===== config.mk =====
export PLATFORM = ihp-sg13g2
export DESIGN_NAME = edge_event_counter
export DESIGN_NICKNAME = d
export VERILOG_FILES = /design/src/rtl/edge_event_counter.sv
export SDC_FILE = /design/constraint.sdc
export NUM_CORES = 1
export LEC_CHECK = 0
export BUFFER_PORTS_ARGS = -buffer_cell sg13g2_buf_1
export CAP_MARGIN = 25
export CORE_MARGIN = 17
export CORE_UTILIZATION = 30
export CTS_BUF_LIST = sg13g2_buf_8 sg13g2_buf_16
export DETAILED_ROUTE_END_ITERATION = 6
export PLACE_DENSITY = 0.51
export SLEW_MARGIN = 20
export SYNTH_ARGS = -nofsm -noshare
export SYNTH_HDL_FRONTEND = slang
export SYNTH_SLANG_ARGS = --single-unit

===== constraint.sdc =====
create_clock -name clk -period 1.4 [get_ports clk]
set_clock_uncertainty 0.1 [all_clocks]
set_input_delay 0.14 -clock clk [delete_from_list [all_inputs] [get_ports clk]]
set_output_delay 0.14 -clock clk [all_outputs]
set_load 0.01 [all_outputs]

===== src/rtl/edge_event_counter.sv =====
// Windowed edge counter behind an edge synchroniser, valid/ready result port.
// Define EDGE_TSTAMP_EN to add the first-edge timestamp output first_ts.
module edge_event_counter #(
   parameter int CNT_W = 8,
   parameter int WIN_W = 16,
   parameter int TS_W  = 16
) (
   input  logic             clk,
   input  logic             rst_n,
   input  logic             din,
   input  logic             en,
   input  logic [1:0]       edge_sel,
   input  logic [WIN_W-1:0] win_len,
   output logic [CNT_W-1:0] cnt_out,
   output logic             cnt_sat,
   output logic             cnt_valid,
   input  logic             cnt_ready,
   output logic             ovf,
`ifdef EDGE_TSTAMP_EN
   output logic [TS_W-1:0]  first_ts,
`endif
   input  logic             clr_ovf
);

   localparam logic [1:0] IDLE  = 2'd0;
   localparam logic [1:0] COUNT = 2'd1;
   localparam logic [1:0] DRAIN = 2'd2;

   if (CNT_W < 1 || WIN_W < 1 || TS_W < 1) begin : g_bad_param
      $error("edge_event_counter: widths must be >= 1");
   end

   logic [1:0]       state;
   logic             din_d;
   logic             armed;
   logic             rise;
   logic             fall;
   logic             hit;
   logic [WIN_W-1:0] win_cnt;
   logic [WIN_W-1:0] win_init;
   logic [CNT_W-1:0] ev_cnt;
   logic [CNT_W-1:0] res_cnt;
   logic             sat;
   logic             res_sat;
   logic             full;
   logic             last;
   logic             post;
   logic             start;
   logic             accept;

   assign rise = din & ~din_d;
   assign fall = ~din & din_d;
   assign hit  = armed & ((rise & edge_sel[0]) | (fall & edge_sel[1]));

   assign win_init = (win_len == '0) ? '0 : win_len - WIN_W'(1);

   // The final cycle's hit is folded into the posted result, not into ev_cnt.
   assign full    = &ev_cnt;
   assign res_cnt = (hit & ~full) ? ev_cnt + CNT_W'(1) : ev_cnt;
   assign res_sat = sat | (hit & full);

   assign last   = (state == COUNT) && (win_cnt == '0);
   assign post   = last || (state == DRAIN);
   assign start  = en && ((state == IDLE) || last);
   assign accept = ~cnt_valid | cnt_ready;

   always_ff @(posedge clk) begin
      if (!rst_n) begin
         state     <= IDLE;
         din_d     <= 1'b0;
         armed     <= 1'b0;
         win_cnt   <= '0;
         ev_cnt    <= '0;
         sat       <= 1'b0;
         cnt_out   <= '0;
         cnt_sat   <= 1'b0;
         cnt_valid <= 1'b0;
         ovf       <= 1'b0;
      end else begin
         din_d <= din;
         armed <= 1'b1;

         unique case (state)
            IDLE:    if (en) state <= COUNT;
            COUNT: begin
               if (win_cnt == '0)
                  state <= en ? COUNT : IDLE;
               else if (!en)
                  state <= DRAIN;
            end
            DRAIN:   state <= IDLE;
            default: state <= IDLE;
         endcase

         if (start) begin
            win_cnt <= win_init;
            ev_cnt  <= '0;
            sat     <= 1'b0;
         end else if (state == COUNT) begin
            win_cnt <= win_cnt - WIN_W'(1);
            ev_cnt  <= res_cnt;
            sat     <= res_sat;
         end

         if (post && accept) begin
            cnt_out   <= res_cnt;
            cnt_sat   <= res_sat;
            cnt_valid <= 1'b1;
         end else if (cnt_valid && cnt_ready) begin
            cnt_valid <= 1'b0;
         end

         if (post && !accept)
            ovf <= 1'b1;
         else if (clr_ovf)
            ovf <= 1'b0;
      end
   end

`ifdef EDGE_TSTAMP_EN
   logic [TS_W-1:0] ts;
   logic [TS_W-1:0] ts_first;
   logic [TS_W-1:0] res_ts;
   logic            got;

   assign res_ts = got ? ts_first : (hit ? ts : '1);

   always_ff @(posedge clk) begin
      if (!rst_n) begin
         ts       <= '0;
         ts_first <= '0;
         got      <= 1'b0;
         first_ts <= '0;
      end else begin
         ts <= ts + TS_W'(1);
         if (start) begin
            got <= 1'b0;
         end else if (state == COUNT && hit && !got) begin
            ts_first <= ts;
            got      <= 1'b1;
         end
         if (post && accept)
            first_ts <= res_ts;
      end
   end
`endif

endmodule

* Yosys cells after proc, flatten, opt, wreduce, memory -nomap -nowiden
Cells that the tools add are included.
** Storage, ports and cells
- Memories :: 0
- Input bits :: 24
- Output and inout bits :: 11
- Logic and storage cells :: 63
- Flip-flop bits (word level) :: 40
- Bits in writable memories :: 0
- Latch bits :: 0
- Memory bits (read-only) :: 0
** Operators by class
- Shifts and indexed selects :: 0
- Mux-type cells :: 14
- Bitwise operators :: 15
- $add $sub $neg :: 3
- Reductions and logical operators :: 17
- Magnitude comparators :: 0
- Div/mod/pow operators :: 0
- Multipliers :: 0
- Equality and inequality tests :: 4
** Operators by type and width (number)
- $mux W16 :: 3
- $logic_not A16 Y1 :: 2
- $sub A16 B1 Y16 const B :: 2
- $add A8 B1 Y8 const B :: 1
- $mux W8 :: 1
- $reduce_and A8 Y1 :: 1
- $and A1 B1 Y1 :: 7
- $mux W1 :: 6
- $mux W2 :: 3
- $reduce_bool A2 Y1 :: 3
- $logic_and A1 B1 Y1 :: 5
- $not A1 Y1 :: 5
- $pmux W2 S2 :: 1
- $ne A3 B2 Y1 const B :: 1
- $or A1 B1 Y1 :: 3
- $eq A2 B1 Y1 const B :: 1
- $eq A2 B2 Y1 const B :: 1
- $logic_not A2 Y1 :: 1
- $logic_or A1 B1 Y1 :: 2
- $ne A2 B2 Y1 const B :: 1
- $reduce_and A2 Y1 :: 1
- $reduce_or A2 Y1 :: 1
- $logic_not A1 Y1 :: 1

* Logic depth before layout (Yosys ltp)
- Depth in word-level cells :: 7
- Mapped depth :: 8
- Gate-level depth less buffers :: 6

* Worst setup path after synthesis
Ideal clock, no wire load.
- Path kind :: reg2reg
- From :: reg win_cnt[0]
- To :: reg cnt_out[4]
- Setup time :: 0.122 ns
- Required time :: 1.178 ns
- Setup slack :: -0.096 ns
- Stages on the path, launching flop included :: 9
- Period minus slack after synthesis :: 1.496 ns
- Arrival :: 1.274 ns
- Buffers on the path :: 2
- Cells stage by stage :: dfrbpq_1 nor4_2 and3_1 buf_8 nand4_1 a21oi_2 buf_8 o21ai_1 a21oi_2
** Between the ends
- Cells in the longest elaborated chain, start to end :: 4
** RTL lines
- start: declaration :: line 39 : logic [WIN_W-1:0] win_cnt;
- start signal: assignment :: line 96 : win_cnt <= win_init;
- start signal: assignment :: line 100 : win_cnt <= win_cnt - WIN_W'(1);
- $logic_not A16 Y1 :: line 62 : assign last = (state == COUNT) && (win_cnt == '0);
- $logic_and A1 B1 Y1 :: line 62
- $logic_or A1 B1 Y1 :: line 63 : assign post = last || (state == DRAIN);
- $logic_and A1 B1 Y1 :: line 105 : if (post && accept) begin
- end signal: assignment :: line 106 : cnt_out <= res_cnt;
- end: declaration :: line 14 : output logic [CNT_W-1:0] cnt_out,
No other way between the ends.
A chain may end at the register's enable or synchronous reset.

* Final worst setup path
- From :: reg win_cnt[1]
- To :: reg cnt_sat
** Between the ends
- Cells in the longest elaborated chain, start to end :: 4
** RTL lines
- $logic_not A16 Y1 :: line 62
- $logic_and A1 B1 Y1 :: line 62
- $logic_or A1 B1 Y1 :: line 63
- $logic_and A1 B1 Y1 :: line 105
- end signal: assignment :: line 107 : cnt_sat <= res_sat;
- end: declaration :: line 15 : output logic cnt_sat,
No other way between the ends.

==> results by stage <==
Status:
- The run finished, with violations left.
- The checks that failed: setup timing.

Clock tree:
- The later pin in the worst-skew pair is clocked with a latency of approximately 0.17 ns.
- The H-tree depth reported by CTS is 3.
- The number of buffers on the longest clock path is 2.
- Counting every sink on the clock net gives 40.
- The number of hold buffers added after cts is 0.
- The total CTS buffers is 9.
- The clock tree from TritonCTS is done.
- The root buffer selected by CTS is sg13g2_buf_8.
- The CTS clock-pin slew for the worst setup and hold paths is 0.03 ns.

Synth:
- In the synthesized netlist, the cells that appear most often are 40 x sg13g2_dfrbpq_1, 33 x sg13g2_nor2_1, 23 x sg13g2_o21ai_1.
- Summed over its instances, the top area cell type makes up 42.89% of the synthesized netlist area.
- The synthesized area per cell is ~15 um^2.
- Synthesis handed over a netlist of between 200 and 300 instances.
- The total standard cell area after synthesis is 0.004569 mm^2.
- The largest total area in the synthesized netlist belongs to sg13g2_dfrbpq_1.
- After synthesis, the cell types taking the most area are sg13g2_dfrbpq_1 43%, sg13g2_nor2_1 5.2%, sg13g2_o21ai_1 4.6%.
- The most used flip-flop cell after synthesis is sg13g2_dfrbpq_1.
- For this run, the number of Yosys warnings is 1.
- The post-synthesis cell type count is 35.
- The dominant cell by count in the synthesized netlist is sg13g2_dfrbpq_1.
- Counting flops and latches in the post-synthesis netlist gives 40.
- The register area share after synthesis is between 40 and 50%.

STA:
- Static timing analysis puts the maximum clock frequency at 694.9 MHz.
- The total count of hold-check failures in the final report was 0.
- The worst-margin pin slew is between 0.3 and 0.4 ns.
- The count of final setup violators is 5.
- The final-layout worst hold slack is approximately 0.046 ns.
- The final critical path time including I/O delays and setup is between 1 and 1.5 ns.
- The number of max-fanout violations in the final report came to 0.
- The worst setup slack after layout is -0.03900 ns.
- The post-route clock period utilization is 102.8%.
- Measured against its own limit, the worst slew margin works out to 87.36%.
- The final count of pins violating max slew came to 0.
- Setup repair after global routing could not meet its margin everywhere.

Global routing:
- Global routing consumed, on the Metal4 layer, 0% of the routing resources.
- The Metal3 layer usage reported by global route is approximately 8.6%.
- The overall global routing resource usage is ~5.2%.
- The aggregate global routing overflow is 0.
- The layer flagged by global routing as most heavily used is Metal2.
- Entering global routing, the biggest net connects 9 pins.
- The first-pass GRT wire length is approximately 15000 um.
- The number of global-route vias before repair is ~2500.
- For this run, global-route usage on Metal2 was measured as about 13%.
- The initial antenna violation count was 0.

Power and ir drop:
- Summed over all cells, the static leakage comes to ~570 nW.
- The power per unit of standard cell area is roughly 500 mW/mm^2.
- In this run switching power makes up a little over a fifth of total power.
- The analysis attributes to net switching a power of around 0.00063 W.
- The portion of total power attributed to combinational logic is 16.4%.
- Registers are responsible for ~56% of the overall power.
- The clock network is responsible for approximately 27% of the overall power.
- Across the VDD grid, the largest voltage drop is between 8 and 9 mV.
- The internal power consumption is 0.002343 W.

Detailed routing:
- The detailed router finished its first iteration with 85 violations.
- Dividing the detail-routed wire length by the instance count gives slightly above 20 um.
- The length of the first detailed-routing pass in iterations is 4.
- The routed wire length is around 9400 um.
- After detailed routing, the number of remaining DRC violations is 0.
- Dividing the detail-routed via count by the number of cells gives 5.419.
- Once detail routing completed, the nets flagged for antenna violations numbered 0.
- The routed layout has 2460 vias.

Floorplan:
- The number of top-level design ports is 35.
- The die area is 0.02478 mm^2.
- During tapcell insertion the tool placed 0 well taps.
- The number of core rows is 32.
- The horizontal die dimension is roughly 160 um.
- Measured along the y axis, the die boundary spans between 150 and 200 um.
- The initial core utilization is a little under a third.
- The area of the core region is 0.01486 mm^2.

Worst setup path:
- The cell count of the worst reg-to-reg path is 8.
- Across all register-to-register paths, the minimum setup slack is -0.04 ns.
- The type of the worst setup path is flip-flop to flip-flop.
- Data arrives at the worst endpoint at about 1.4 ns.
- The critical register-to-register path endpoint is cnt_sat$_SDFFE_PN0P_.
- The reg-to-reg startpoint is win_cnt[1]$_SDFFE_PN0P_.
- The critical path launch point is win_cnt[1]$_SDFFE_PN0P_.
- The required arrival time at the worst endpoint is 1.35 ns.
- Along the worst path, the maximum fanout reaches 5.
- STA classifies the critical path startpoint as a flip-flop.
- The element type at the critical path end is a flip-flop.

Place:
- The weighted congestion reported at the end of routability-driven placement is just under 0.5.
- The post-placement cell area is between 0.005 and 0.006 mm^2.
- The number of instances in the placed design is approximately 430.
- OpenSTA, run right after detailed placement, puts the worst setup slack at -0.09635 ns.
- The number of I/O port buffers is 34.
- The HPWL after detailed placement is 7540 um.

Layout:
- Cells with a size suffix above 1 make up 12.56% of the layout.
- The repair_antennas step left the layout with diodes totalling 0.
- The layout overhead on the synthesized area is 30.62%.
- The number of standard cells in the final layout excluding fillers is 454.
- The area of all placed cells without fillers is ~0.0060 mm^2.
- The net total in the final layout is 473.

Hold path:
- The worst min-delay path endpoint is din_d$_SDFF_PN0_.
- In this run the most critical hold path is launched from din.
- The worst hold path was traced through 2 stages.
- The path class of the tightest hold or removal check is primary input to flip-flop.

Flow run:
- Max-cap violations in this run came to 0.
-- worst max-delay path, cell delays in order, from the launching register on --
cell	delay (ns)
sg13g2_dfrbpq_2	0.18
sg13g2_nor4_2	0.18
sg13g2_and3_1	0.18
sg13g2_nand4_1	0.13
sg13g2_buf_2	0.12
sg13g2_a21oi_2	0.13
sg13g2_buf_2	0.12
sg13g2_or2_2	0.07
sg13g2_and3_1	0.11
-- power by group through the flow --
stage	registers, W	clock network (W)	logic (W)
2_1_floorplan	0.00168	0	0.000277
3_3_place_gp	0.00168	0	0.000435
3_5_place_dp	0.00168	0	0.000436
4_1_cts	0.00166	0.000837	0.000448
5_1_grt	0.00167	0.000885	0.000545
6_report	0.00167	0.000815	0.000488
-- layout by cell type, fill, tap and decap left out --
cell and instances:
sg13g2_inv_1 19, sg13g2_nor2_2 4, sg13g2_a21o_1 1, sg13g2_a21oi_2 7, sg13g2_buf_4 1, sg13g2_nand2_2 2
sg13g2_nand4_1 5, sg13g2_dfrbpq_2 2, sg13g2_buf_2 12, sg13g2_a221oi_1 7, sg13g2_mux2_2 1, sg13g2_xnor2_1 10
sg13g2_and2_1 5, sg13g2_nor2b_1 9, sg13g2_buf_1 97, sg13g2_mux2_1 5, sg13g2_dfrbpq_1 38, sg13g2_nor2_1 32
sg13g2_or4_1 3, sg13g2_or2_2 2, sg13g2_o21ai_1 23, sg13g2_xor2_1 12, sg13g2_nor4_2 6, sg13g2_nand3_1 17
sg13g2_nand3b_1 2, sg13g2_nor3_2 4, sg13g2_nor4_1 4, sg13g2_nand2_1 13, sg13g2_and3_1 3, sg13g2_a22oi_1 5
sg13g2_nor3_1 16, sg13g2_a21o_2 2, sg13g2_and3_2 1, sg13g2_nor2b_2 1, sg13g2_buf_8 12, sg13g2_or2_1 3
sg13g2_a21oi_1 16, sg13g2_nand2b_1 8, sg13g2_or3_1 4, sg13g2_tiehi 40
-- how the worst max path moves through the flow --
stage	end	cells after the start
final	cnt_sat$_SDFFE_PN0P_	8
after global routing	cnt_sat$_SDFFE_PN0P_	8
after CTS	cnt_out[2]$_SDFFE_PN0P_	8
after detailed placement	win_cnt[14]$_SDFFE_PN0P_	7
after global placement	win_cnt[14]$_SDFFE_PN0P_	7
after floorplan	cnt_out[4]$_SDFFE_PN0P_	8
-- routing by layer --
| metal | wire length (um) | share of wire (%) |
|---|---|---|
| Metal2 | 4973 | 53 |
| Metal3 | 4304 | 46 |
| Metal5 | 0 | 0 |
| Metal4 | 149 | 1.6 |
-- area by class of cell --
cell class / count / area, um^2
Clock buffer: 9 / 212.3
Clock inverter: 7 / 38.10
Fill cell: 992 / 8896
Inverter: 12 / 65.32
Multi-Input combinational cell: 233 / 2500
Sequential cell: 40 / 1963
Tie cell: 40 / 290.3
Timing Repair Buffer: 113 / 898.1
-- registers in the layout, indices dropped and copies added, names as in the netlist --
signal / count
ev_cnt: 8
win_cnt: 16
sat: 1
cnt_out: 8
state: 2
armed: 1
cnt_valid: 1
ovf: 1
cnt_sat: 1
din_d: 1
-- timing repair --
item	4_1_cts	5_1_grt
pin swaps	5	10
gates resized for setup	6	21
setup buffers	3	10
setup endpoints to repair	14	34
-- kinds of logic after synthesis --
kind of cell,count (synthesis),share of synthesized area [%]
buffers and inverters,22,4.051
multiplexers,6,2.423
flip-flops,40,42.89
other,1,0.1589
AO/OA/AOI/OAI,61,13.98
XOR/XNOR,22,6.990
AND/OR/NAND/NOR,144,29.51
-- metrics by stage --
step	utilization [%]	TNS [ns]	power, W
detailed placement	36.96	-0.4703	0.002113
floorplan	-	-0.2458	0.001959
global route	40.15	-1.683	0.003099
CTS	38.99	-0.1429	0.002950
global placement	36.96	-0.3811	0.002112
finish	40.15	-0.05922	0.002969
No activity file was read; power rests on OpenSTA's default activity.
